`src/rtl/pwm_multi.sv`:
```
// pwm_multi: multi-channel PWM generator on the 8-bit CSR bus.
// One shared prescaler and period counter drive NUM_CH outputs. PERIOD and
// DUTY are staged and copied to their active registers only at period wrap,
// so updates take effect without glitching the outputs.
module pwm_multi #(
  parameter logic [4:0]  BASE_ADDR  = 5'h0,
  parameter int unsigned NUM_CH     = 2,
  parameter logic [7:0]  DFL_PERIOD = 8'hff
) (
  input  logic              clk,
  input  logic              rst,
  input  logic [4:0]        csr_a,
  input  logic [7:0]        csr_di,
  input  logic              csr_we,
  output logic [7:0]        csr_do,
  input  logic              pwm_ce,
  output logic [NUM_CH-1:0] pwm_out,
  output logic [NUM_CH-1:0] pwm_en
);

  localparam int unsigned DW   = 8;
  localparam int unsigned OFFW = 6;

  logic [NUM_CH-1:0] ctrl;
  logic [NUM_CH-1:0] pol;
  logic [DW-1:0]     prescale;
  logic [DW-1:0]     period_stg;
  logic [DW-1:0]     period_act;
  logic [DW-1:0]     duty_stg [NUM_CH];
  logic [DW-1:0]     duty_act [NUM_CH];
  logic [DW-1:0]     cnt;
  logic [DW-1:0]     presc_cnt;

  logic [OFFW-1:0]   off;
  logic              in_range;
  logic              wr_en;
  logic              running;
  logic              tick;
  logic              wrap;
  logic              load;

  // Address decode: the extra top bit catches addresses below BASE_ADDR as a borrow.
  assign off      = {1'b0, csr_a} - {1'b0, BASE_ADDR};
  assign in_range = (off < OFFW'(4 + NUM_CH));
  assign wr_en    = csr_we && in_range;

  assign running = |ctrl;
  assign tick    = running && pwm_ce && (presc_cnt == prescale);
  assign wrap    = (cnt == period_act);
  assign load    = tick && wrap;

  // CSR write path: direct registers and staging registers.
  always_ff @(posedge clk) begin
    if (rst) begin
      ctrl       <= '0;
      pol        <= '0;
      prescale   <= '0;
      period_stg <= DFL_PERIOD;
      for (int i = 0; i < int'(NUM_CH); i++) duty_stg[i] <= '0;
    end else if (wr_en) begin
      case (off)
        OFFW'(0): ctrl       <= csr_di[NUM_CH-1:0];
        OFFW'(1): prescale   <= csr_di;
        OFFW'(2): period_stg <= csr_di;
        OFFW'(3): pol        <= csr_di[NUM_CH-1:0];
        default: begin
          for (int i = 0; i < int'(NUM_CH); i++) begin
            if (off == OFFW'(4 + i)) duty_stg[i] <= csr_di;
          end
        end
      endcase
    end
  end

  // CSR read mux; unmapped offsets and out-of-range addresses return zero.
  always_comb begin
    csr_do = '0;
    if (in_range) begin
      case (off)
        OFFW'(0): csr_do = DW'(ctrl);
        OFFW'(1): csr_do = prescale;
        OFFW'(2): csr_do = period_stg;
        OFFW'(3): csr_do = DW'(pol);
        default: begin
          for (int i = 0; i < int'(NUM_CH); i++) begin
            if (off == OFFW'(4 + i)) csr_do = duty_stg[i];
          end
        end
      endcase
    end
  end

  // Active registers: transparent while idle, otherwise loaded at period wrap.
  always_ff @(posedge clk) begin
    if (rst) begin
      period_act <= DFL_PERIOD;
      for (int i = 0; i < int'(NUM_CH); i++) duty_act[i] <= '0;
    end else if (!running || load) begin
      period_act <= period_stg;
      for (int i = 0; i < int'(NUM_CH); i++) duty_act[i] <= duty_stg[i];
    end
  end

  // Prescaler and period counter; both held at zero while idle.
  always_ff @(posedge clk) begin
    if (rst || !running) begin
      presc_cnt <= '0;
      cnt       <= '0;
    end else if (pwm_ce) begin
      if (presc_cnt == prescale) begin
        presc_cnt <= '0;
        cnt       <= wrap ? '0 : cnt + DW'(1);
      end else begin
        presc_cnt <= presc_cnt + DW'(1);
      end
    end
  end

  // Registered channel outputs; a disabled channel sits at its inactive level.
  always_ff @(posedge clk) begin
    if (rst) begin
      pwm_out <= '0;
      pwm_en  <= '0;
    end else begin
      for (int i = 0; i < int'(NUM_CH); i++) begin
        pwm_out[i] <= ctrl[i] ? ((cnt < duty_act[i]) ^ pol[i]) : pol[i];
      end
      pwm_en <= ctrl;
    end
  end

endmodule
```
`config.mk`:
```
export PLATFORM = asap7
export DESIGN_NAME = pwm_multi
export DESIGN_NICKNAME = d
export VERILOG_FILES = /design/src/rtl/pwm_multi.sv
export SDC_FILE = /design/constraint.sdc
export NUM_CORES = 1
export LEC_CHECK = 0
export BUFFER_PORTS_ARGS = -buffer_cell BUFx3_ASAP7_75t_R
export CAP_MARGIN = 0
export CORE_AREA = 1 1 16.7 9.1
export CORNER = WC
export DETAILED_ROUTE_END_ITERATION = 8
export DIE_AREA = 0 0 17.7 10.1
export GPL_TIMING_DRIVEN = 0
export PLACE_DENSITY = 0.68
export SETUP_SLACK_MARGIN = 50.0
export SLEW_MARGIN = 20
export SYNTH_ARGS = -nofsm -noshare
export SYNTH_HDL_FRONTEND = slang
export SYNTH_SLANG_ARGS = --single-unit
```
`constraint.sdc`:
```
# times in ps, capacitances in fF
create_clock -name clk -period 501 [get_ports clk]
set_input_delay 100.2 -clock clk [delete_from_list [all_inputs] [get_ports clk]]
set_output_delay 100.2 -clock clk [all_outputs]
set_load 0.5 [all_outputs]
```
# == Word level (Yosys, flattened, before mapping) ==
# Memories as Yosys holds them, arrays and structs flattened.
# Cells that the tools add are included.
# word_totals
regBits,48
ram_bits,32
inputBits,17
output_inout_bits,12
n_memories,2
# classes
add_sub_neg,2
magnitude_cmp,3
eq_ne,7
mux,27
bitwise,6
reduce_logical,15
# mem_list
name,words,width,read_ports,rd_ports_with_merged_regs,write_ports,line,source
duty_act,2,8,2,0,2,30,logic [DW-1:0] duty_act [NUM_CH];
duty_stg,2,8,2,0,2,29,logic [DW-1:0] duty_stg [NUM_CH];
# op_table
cell,n
2-to-1 mux 8 bit,9
case mux 8 bit (4 select lines),1
2-to-1 mux 1 bit,17
adder 8 x 1 -> 8 bit (second input constant),2
equality test 8 bit,2
less-than comparator 8 bit,2
equality test 5 x 2 -> 1 bit (second input constant),2
equality test 5 x 3 -> 1 bit (second input constant),2
AND reduction 2 bit,5
zero test 6 bit,1
equality test 5 x 1 -> 1 bit (second input constant),1
less-than comparator 5 x 3 -> 1 bit (second input constant),1
logical AND 1 bit,4
bitwise OR 1 bit,4
OR reduction 4 bit,1
logical OR 1 bit,2
OR reduction 2 bit,1
bitwise XOR 1 bit,2
zero test 1 bit,1

# == Depth between registers and ports, before layout ==
# Gate-level depths: netlist (run 1).
# depth
ltp_word,9
mapped_depth,8
depth_no_buf,6

# == Worst setup path after synthesis (run 1) ==
# No wires, ideal clock.
# synth_timing
path_type,reg-to-reg
from,register prescale[4]
to,"memory duty_act[1][5], in the netlist duty_act[0][13]"
arrival_time_ps,502.9
required_time_ps,473.7
path_slack_ps,-29.2
path_stages_with_launch,9
path_buffers,2
period_less_slack_ps,530.2
cell_sequence,DFFHQNx1 XOR2x1 OR4x1 OR3x1 OR3x2 AOI21x1 BUFx6f AO32x1 BUFx3
# synth_lines
element,line,source
"start, declared",26,logic [DW-1:0] prescale;
"start signal, assigned",63,OFFW'(1): prescale <= csr_di;
"end, declared",30,

==> results.md, run 1 <==
* Overflow after GRT at 0
* Clk sinks at 80
* CTS clk-pin slew, worst paths at 36 ps
* Row cnt at 29
* Crit path kind: register to register
* CTS buffer count at 9
* Max H-tree Level at 3
* Pwr dens at 4100 nW/µm²
* Slowest cell on the critical path: DFFHQNx1
* Reg-to-Reg End: duty_act[0][15]
* Synth-to-Final Area Change at 17.21%
* Minimum clock period at 510.1 ps
* Largest family of logic cells by synthesized area: compound AO/OA/AOI/OAI gates
* Share of cells above drive strength 1 at 38.32%
* Hold Fails Final Rpt at 0
* Setup Viol. Count Final at 15
* Worst hold-check path type: input pin to register
* Reg-to-Reg Start: prescale[0]
* WL M2 at 543 µm
* Xor and xnor area share after synthesis at 7.635%
* Setup WS post-layout at -9.139 ps
* Clk Latency, worst-skew pair at 93 ps
* Worst Hold Endpoint: duty_stg[0][12]
* Final Core Density at 54.58%
* Vias per std cell at 7.383
* Part of the power in combinational logic at 7.3%
* DP Wirelength at 903.7 µm
* Clk_skew at 6.806 ps
* M3 WL at 554 µm
* Dominant cell type by area after synthesis: DFFHQNx1
* Yosys reg bits at 80
* Internal power at 213.2 µW
* DR vias at 4127
* DRC at 0
* Die footprint at 178.8 µm²
* Slew HR at 65.88%
* Outcome: finished with violations
* CP Data Arrival Time at 584 ps
* Synth cell types at 29
* Clock Power Share at 37.9%
* Ant diodes at 0
* Dpl cell area at 61.51 µm²
* M4 wire len at 106 µm
* All-Layer GR Usage at 8.619%
* Buffers & Inverters on Critical Path at 2
* Fill cells at 622
* Initial core utilization at 46.56%
* Mapped cell area at 57.10 µm²
* Reg2Reg Depth at 8
* Worst vdd ir at 0.001330 V
* Syn Nets at 444
* CP max FO at 8
* Syn_area_per_cell at 0.1337 µm²
* Failing checks: setup timing
* Most frequent CP cell: BUFx3
* Final worst-path cycle share at 101.8%
* Core area at 122.6 µm²
* Yosys warns at 1
* Root Buffer: BUFx4
* Synthesized instance count at 427
* Die H at 10.10 µm
* Final Max Slew Viols at 0
* Final GP Congestion at 0.5816
* Maximum clock path buffer count at 2
* CP Launch Type: register
* Initial DRC count at 109
* Commonest non-fill, non-tap cell in the layout: DFFHQNx1
* Largest net degree at the start of global routing at 13
* CTS tree: built
* Seq pwr share at 54.9%
* ANT nets after route at 0
* Leading cell types in the layout, fill and taps excluded: DFFHQNx1, BUFx2, INVx1, BUFx3, AND3x1
* Switching portion of total power at 21.93%
* P_leak at 979.1 nW
* Vias in the first global route at 3704
* Crit-path cells: XOR2x2 > OR4x1 > OR3x1 > OR3x2 > AOI21x1 > BUFx3 > AO32x1 > BUFx3
* Finished Cell Area at 66.92 µm²
* Adder-Cell Fraction of Synth Area at 0%
* CP delay by family, top: simple AND/OR/NAND/NOR gates
* Hold depth at 3
* Global-route wire length before repair at 1911 µm
* Total power at 274.3 µW
* Least-Margin Pin Slew at 109.2 ps
* Register area share after synthesis at 40.86%
* RSZ-0062 raised after global routing: yes
* Ports at 29
* Ys async rst share at 0%
* Fmax at 1960 MHz
* Routed len/inst at 2.191 µm
* Chip Width at 17.70 µm
* Initial DRT Pass Iterations at 7
* Simple logic cell fraction of the synthesized area at 19.23%
* Max incr delay on CP at 106 ps
* Post-synthesis compound-gate area fraction at 23.24%
* Critical path required time at 575 ps
* Top cells by area, synth: DFFHQNx1, AND3x1, NAND2x1
* Psw at 60.15 µW
* Hold_sp: csr_di[4]
* Final net count at 513
* Number of I/O port buffers at 26
* R2R Setup Slk at -9 ps
* Max cap viols at 0
* CP Capture Type: register
* Post-Place Setup Slack at -75.59 ps
* Main flop type after synthesis: DFFHQNx1
* Routed WL at 1225 µm
* Top cell type's share of synthesized area at 40.86%
cells by family after synthesis:
kind of cell / Yosys count
AND/OR/NAND/NOR: 123
AO/OA/AOI/OAI: 109
buffers and inverters: 88
flip-flops: 80
XOR/XNOR: 27
registers in the layout, summed over array words and instances (netlist names):
signal / cells
period_stg: 8
pwm_en: 2
period_act: 8
cnt: 8
pol: 2
ctrl: 2
duty_stg: 16
pwm_out: 2
duty_act: 16
presc_cnt: 8
prescale: 8
metrics by stage:
step | cells | setup TNS [ps] | hold slack, ps
2_1_floorplan | 427 | -42.25 | 73.87
3_3_place_gp | 511 | -731.5 | 79.01
3_5_place_dp | 511 | -655.1 | 78.06
4_1_cts | 553 | 0 | 55.67
5_1_grt | 559 | -173.5 | 52.57
6_report | 559 | -70.61 | 58.62
cell usage after synthesis (10+ instances only):
cell	number
AND3x1	36
AO21x1	29
AO32x1	10
AOI22x1	13
BUFx2	37
DFFHQNx1	80
INVx1	47
NAND2x1	36
OA211x2	14
OAI21x1	11
OR2x2	13
OR3x1	13
OR4x1	12
XOR2x2	19
worst register-to-register path, delay by kind of cell, from the launching register on:
| family | cells | stage delay (ps) |
|---|---|---|
| and+or+nand+nor | 3 | 187 |
| AOI/OAI and AO/OA | 2 | 78 |
| DFF | 1 | 106 |
| xor gates and xnor gates | 1 | 52 |
| buffers and inverters | 2 | 70 |
how the worst max path moves through the flow:
stage | startpoint | to | cells after the start
after floorplan | presc_cnt[1] | duty_act[0][13] | 8
after global placement | prescale[1] | duty_act[0][14] | 8
after detailed placement | prescale[1] | duty_act[0][14] | 8
after CTS | prescale[1] | duty_act[0][15] | 8
after global routing | prescale[1] | duty_act[0][15] | 8
final | prescale[0] | duty_act[0][15] | 8
cell type report:
| class | instances | area, µm² | share of cell area, % |
|---|---|---|---|
| inverter | 47 | 2.129 | 3.181 |
| tap | 58 | 1.691 | 2.527 |
| clock buffer | 16 | 1.954 | 2.919 |
| timing repair buffer | 58 | 5.293 | 7.908 |
| buffer | 41 | 3.630 | 5.425 |
| multi-input combinational | 259 | 28.90 | 43.18 |
| sequential | 80 | 23.33 | 34.86 |
power by group through the flow:
stage                     combinational [mW]  sequential [mW]  clock (mW)
after floorplan                       0.0113            0.156           0
after global placement                0.0169            0.157           0
after detailed placement              0.0168            0.157           0
after CTS                             0.0188            0.150       0.105
after global routing                  0.0208            0.150       0.110
final                                 0.0200            0.150       0.104
routing by layer:
metal,global-route usage [%],vias up,part of all wire [%]
M1,-,1609,-
M2,21.57,2252,44
M3,16.11,238,45
M4,2.303,28,8.7
M5,1.907,0,1.7
M6,0,0,0
M7,0,-,0
timing repair:
action / CTS / global route
pin swaps: 13 / 14
hold buffers: 0 / 0
gates resized for setup: 16 / 10
setup buffers: 26 / 6
endpoints found under the setup margin: 40 / 39
Power figures use the tool's default switching activity.
==> run 2, diff against run 1 <==
==> config.mk (replaced) <==
export PLATFORM = asap7
export DESIGN_NAME = pwm_multi
export DESIGN_NICKNAME = d
export VERILOG_FILES = /design/src/rtl/pwm_multi.sv
export SDC_FILE = /design/constraint.sdc
export NUM_CORES = 1
export LEC_CHECK = 0
export CAP_MARGIN = 0
export CORE_AREA = 1 1 16.7 9.1
export CORNER = WC
export DETAILED_ROUTE_END_ITERATION = 8
export DIE_AREA = 0 0 17.7 10.1
export DONT_BUFFER_PORTS = 1
export GPL_TIMING_DRIVEN = 0
export PLACE_DENSITY = 0.66
export SETUP_SLACK_MARGIN = 50.0
export SLEW_MARGIN = 0
export SYNTH_ARGS = -nofsm -noshare
export SYNTH_HDL_FRONTEND = slang
export SYNTH_SLANG_ARGS = --single-unit
==> run 2 against run 1 <==
Effect of this change:
- the run still ends with setup timing unresolved
- core utilization decreased by 2.4 points
- clock power about the same
- clock-buffer cell count shrank 2
- cell area is 4.3% lower
- critical path depth did not move
- final cell count fell by 5.7%
- wire length shrank 2.4%
- worst setup slack worse by 2.1 ps
- maximum frequency down 0.41%
- largest power group unchanged
- highest routed layer unchanged
==> results.md, run 2 (synthesis gave the netlist of run 1 again) <==
* DRC at 0
* Dpl cell area at 59.24 µm²
* Worst vdd ir at 0.001373 V
* Slew HR at 65.57%
* Core area at 122.6 µm²
* Root Buffer: BUFx4
* Least-Margin Pin Slew at 110.2 ps
* Synth-to-Final Area Change at 12.16%
* CP Launch Type: register
* Minimum clock period at 512.2 ps
* Hold Fails Final Rpt at 0
* Initial DRC count at 73
* Max H-tree Level at 3
* Final net count at 481
* CTS tree: built
* Vias per std cell at 7.476
* DP Wirelength at 901.1 µm
* R2R Setup Slk at -11 ps
* RSZ-0062 raised after global routing: yes
* Die H at 10.10 µm
* Fmax at 1952 MHz
* CP Data Arrival Time at 587 ps
* Largest registers: duty_act (16), duty_stg (16)
* Clk Latency, worst-skew pair at 94 ps
* Initial core utilization at 46.56%
* Fill cells at 645
* Clk sinks at 80
* Leading cell types in the layout, fill and taps excluded: DFFHQNx1, INVx1, BUFx2, AND3x1, NAND2x1
* M4 wire len at 110 µm
* DR vias at 3940
* Hold Slack at 25.17 ps
* Reg-to-Reg Start: prescale[1]
* CTS clk-pin slew, worst paths at 39 ps
* Setup Viol. Count Final at 14
* Commonest non-fill, non-tap cell in the layout: DFFHQNx1
* Share of cells above drive strength 1 at 34.33%
* Final worst-path cycle share at 102.2%
* Die footprint at 178.8 µm²
* CP max FO at 8
* CTS buffer count at 9
* Final Max Slew Viols at 0
* Max cap viols at 0
* Row cnt at 29
* WL M2 at 535 µm
* Placed Cells at 485
* Total power at 272.5 µW
* Routed len/inst at 2.269 µm
* Pwr dens at 4256 nW/µm²
* Initial DRT Pass Iterations at 4
* ANT nets after route at 0
* Routed WL at 1196 µm
* Crit path kind: register to register
* Failing checks: setup timing
* Largest net degree at the start of global routing at 14
* Final setup TNS at -98.71 ps
* Post-Place Setup Slack at -77.95 ps
* Critical path origin: prescale[1]
* Crit path capture: duty_act[0][11]
* Number of I/O port buffers at 0
* Critical path required time at 575 ps
* CP Capture Type: register
* Outcome: finished with violations
* Final Core Density at 52.22%
* Reg2Reg Depth at 8
* Final GP Congestion at 0.5581
* Chip Width at 17.70 µm
* P_leak at 917.2 nW
* Clk_skew at 6.754 ps
* Worst hold-check path type: input pin to register
* Ant diodes at 0
* Reg-to-Reg End: duty_act[0][11]
* Finished Cell Area at 64.04 µm²
* Overflow after GRT at 0
* Vias in the first global route at 3579
* All-Layer GR Usage at 8.463%
* Setup WS post-layout at -11.21 ps
* Layout Cells excl Fill at 527
* Maximum clock path buffer count at 2
* Ports at 29
* Global-route wire length before repair at 1870 µm
* M3 WL at 525 µm
run 2: timing repair:
item	in CTS	in global routing
gates resized for setup	6	11
cloned	0	1
setup buffers	19	6
hold endpoints to repair	0	0
pin swaps	13	6
hold buffers	0	0
setup endpoints to repair	34	37
run 2: worst max-delay path, cell delays in order, from the launching register on:
cell and delay, ps:
DFFHQNx1 108, XOR2x1 48, OR4x1 65, OR3x1 54, OR3x2 67, AOI21x1 37, BUFx3 45, AO32x1 39
BUFx3 25
run 2: area by class of cell:
| class | instances | area (µm²) | share of cell area, % |
|---|---|---|---|
| multi-input cells | 259 | 28.96 | 45.22 |
| flip-flops and latches | 80 | 23.33 | 36.43 |
| plain buffers | 41 | 3.572 | 5.578 |
| repair buffers | 26 | 2.377 | 3.711 |
| inverters | 47 | 2.085 | 3.256 |
| clock buffers | 14 | 1.852 | 2.892 |
| well taps | 58 | 1.691 | 2.641 |
| clock inverters | 2 | 0.1750 | 0.2732 |
run 2: metal layers:
| metal | vias up | global-route usage, % | part of all wire [%] |
|---|---|---|---|
| M5 | 0 | 1.954 | 2.0 |
| M1 | 1546 | - | - |
| M3 | 201 | 15.26 | 44 |
| M6 | 0 | 0 | 0 |
| M2 | 2167 | 20.98 | 45 |
| M7 | - | 0 | 0 |
| M4 | 26 | 3.056 | 9.2 |
run 2: how the worst min path moves through the flow:
stage	from	endpoint	slack (ps)	cells past startpoint
floorplan	duty_act[0][0]	duty_act[0][0]	74	1
global placement	duty_act[0][0]	duty_act[0][0]	80	1
detailed placement	duty_act[0][0]	duty_act[0][0]	78	1
CTS	csr_di[0]	duty_stg[0][8]	23	2
global route	csr_di[1]	duty_stg[0][9]	18	2
finish	csr_di[0]	duty_stg[0][8]	25	2
run 2: report_power, final:
part | switching, mW | leakage [nW] | internal, mW
Sequential | 0.000981 | 214 | 0.149
Clock | 0.0512 | 36.5 | 0.0559
Combinational | 0.00808 | 667 | 0.00627
==> run 3, diff against run 2 <==
--- a/config.mk
+++ b/config.mk
@@ -12,7 +12,6 @@
 export DIE_AREA = 0 0 17.7 10.1
 export DONT_BUFFER_PORTS = 1
 export GPL_TIMING_DRIVEN = 0
-export PLACE_DENSITY = 0.66
 export SETUP_SLACK_MARGIN = 50.0
 export SLEW_MARGIN = 0
 export SYNTH_ARGS = -nofsm -noshare
==> constraint.sdc (replaced) <==
# times in ps, capacitances in fF
create_clock -name clk -period 630 [get_ports clk]
set_input_delay 126 -clock clk [delete_from_list [all_inputs] [get_ports clk]]
set_output_delay 126 -clock clk [all_outputs]
set_load 0.5 [all_outputs]
==> run 3 against run 2 <==
Effect of this change:
- the flow now finishes without violations
- flip-flop and latch count unchanged
- worst setup slack better by 75 ps
- final cell count down 4.6%
- die area unchanged
- first-iteration DRC count up 4.1%
- wire length up 4.0%
- maximum frequency down 9.6%
- non-clock buffer count down 24
- register-to-register slack better by 75 ps
- core utilization down 2.0 points
- cell area down 3.9%
- critical path type unchanged
==> results.md, run 3 (synthesis gave the netlist of run 1 again) <==
* CTS clk-pin slew, worst paths at 38 ps
* ANT nets after route at 0
* Pwr dens at 3804 nW/µm²
* Final worst-path cycle share at 89.92%
* M4 wire len at 138 µm
* Crit path kind: register to register
* Initial DRC count at 76
* Clk sinks at 80
* Worst hold-check path type: input pin to register
* Overflow after GRT at 0
* Chip Width at 17.70 µm
* Least-Margin Pin Slew at 113.9 ps
* Leading cell types in the layout, fill and taps excluded: DFFHQNx1, INVx1, BUFx2, AND3x1, NAND2x1
* RSZ-0062 raised after global routing: no
* DR vias at 3936
* Critical path required time at 705 ps
* Max H-tree Level at 3
* Row cnt at 29
* CP max FO at 10
* Initial core utilization at 46.56%
* Die H at 10.10 µm
* Final net count at 457
* Fill cells at 569
* Worst vdd ir at 0.001290 V
* Post-Place Setup Slack at 40.79 ps
* Ports at 29
* Vias in the first global route at 3617
* Core area at 122.6 µm²
* Ant diodes at 0
* Die footprint at 178.8 µm²
* Maximum clock path buffer count at 2
* All-Layer GR Usage at 8.731%
* CTS buffer count at 9
* Final Max Slew Viols at 0
* Global-route wire length before repair at 1900 µm
* CP Launch Type: register
* Largest registers: duty_act (16), duty_stg (16)
* Dpl cell area at 58.79 µm²
* Outcome: finished, final reports clean
* Initial DRT Pass Iterations at 4
* Root Buffer: BUFx4
* P_leak at 840.2 nW
* Minimum clock period at 566.5 ps
* DP Wirelength at 964.6 µm
* Number of I/O port buffers at 0
* Slew HR at 64.41%
* Clk_skew at 6.882 ps
* Final GP Congestion at 0.5876
* Hold Fails Final Rpt at 0
* WL M2 at 536 µm
* Finished Cell Area at 61.56 µm²
* M3 WL at 541 µm
* CTS tree: built
* CP Capture Type: register
* Post-CTS sizing at 0
* Setup Viol. Count Final at 0
* Routed WL at 1244 µm
* Final setup TNS at 0 ps
* DRC at 0
* CP Data Arrival Time at 641 ps
* Fmax at 1765 MHz
* Commonest non-fill, non-tap cell in the layout: DFFHQNx1
* Share of cells above drive strength 1 at 29.44%
* Routed len/inst at 2.473 µm
* Synth-to-Final Area Change at 7.815%
* Max cap viols at 0
* Largest net degree at the start of global routing at 14
* Setup WS post-layout at 63.51 ps
* Vias per std cell at 7.825
* Clk Latency, worst-skew pair at 94 ps
-- run 3: final cells by class --
| class | instances | area (µm²) | area share (%) |
|---|---|---|---|
| clock inverters | 1 | 0.07290 | 0.1184 |
| inverters | 47 | 2.056 | 3.340 |
| well taps | 58 | 1.691 | 2.748 |
| plain buffers | 41 | 3.106 | 5.045 |
| clock buffers | 15 | 2.479 | 4.027 |
| repair buffers | 2 | 0.2187 | 0.3553 |
| multi-input cells | 259 | 28.61 | 46.47 |
| flip-flops and latches | 80 | 23.33 | 37.90 |
-- run 3: what timing repair did --
action | 4_1_cts | 5_1_grt
hold buffers | 0 | 0
setup buffers | 2 | 0
endpoints found under the setup margin | 2 | 0
-- run 3: worst paths after layout --
path	from	end	slack, ps	depth (start not counted)
worst min-delay path	csr_di[6]	duty_stg[0][6]	52	2
worst max-delay path	prescale[4]	duty_act[0][13]	64	8
worst min register to register	duty_stg[0][12]	duty_act[0][12]	81	1
worst max register to register	prescale[4]	duty_act[0][13]	64	8
-- run 3: per-layer routing --
metal,vias to the layer above,GRT usage (%),share of wire (%)
M5,0,1.764,2.2
M7,-,0,0
M1,1496,-,-
M6,0,0,0
M3,274,15.69,43
M2,2133,21.52,43
M4,33,3.594,11
-- run 3: where the power goes --
| group | switching (mW) | internal [mW] | total [mW] |
|---|---|---|---|
| clock network | 0.0417 | 0.0623 | 0.104 |
| registers | 0.000856 | 0.119 | 0.120 |
| logic | 0.00608 | 0.00387 | 0.0105 |
| total | 0.0486 | 0.185 | 0.234 |
-- run 3: stage by stage --
step                      utilization (%)  power (mW)  cells  hold slack [ps]
after floorplan                         -      0.1332    427            74.64
after global placement              47.94      0.1346    485            80.33
after detailed placement            47.94      0.1348    485            77.68
after CTS                           50.20      0.2341    503            49.54
after global routing                50.20      0.2379    503            45.09
final                               50.20      0.2342    503            51.69
-- run 3: worst max-delay path: stages (launching register included) --
cell	delay [ps]
DFFHQNx1	114
XOR2x1	53
OR4x1	71
OR3x1	71
OR3x2	81
AOI21x1	40
BUFx6f	47
AO32x1	42
BUFx3	25
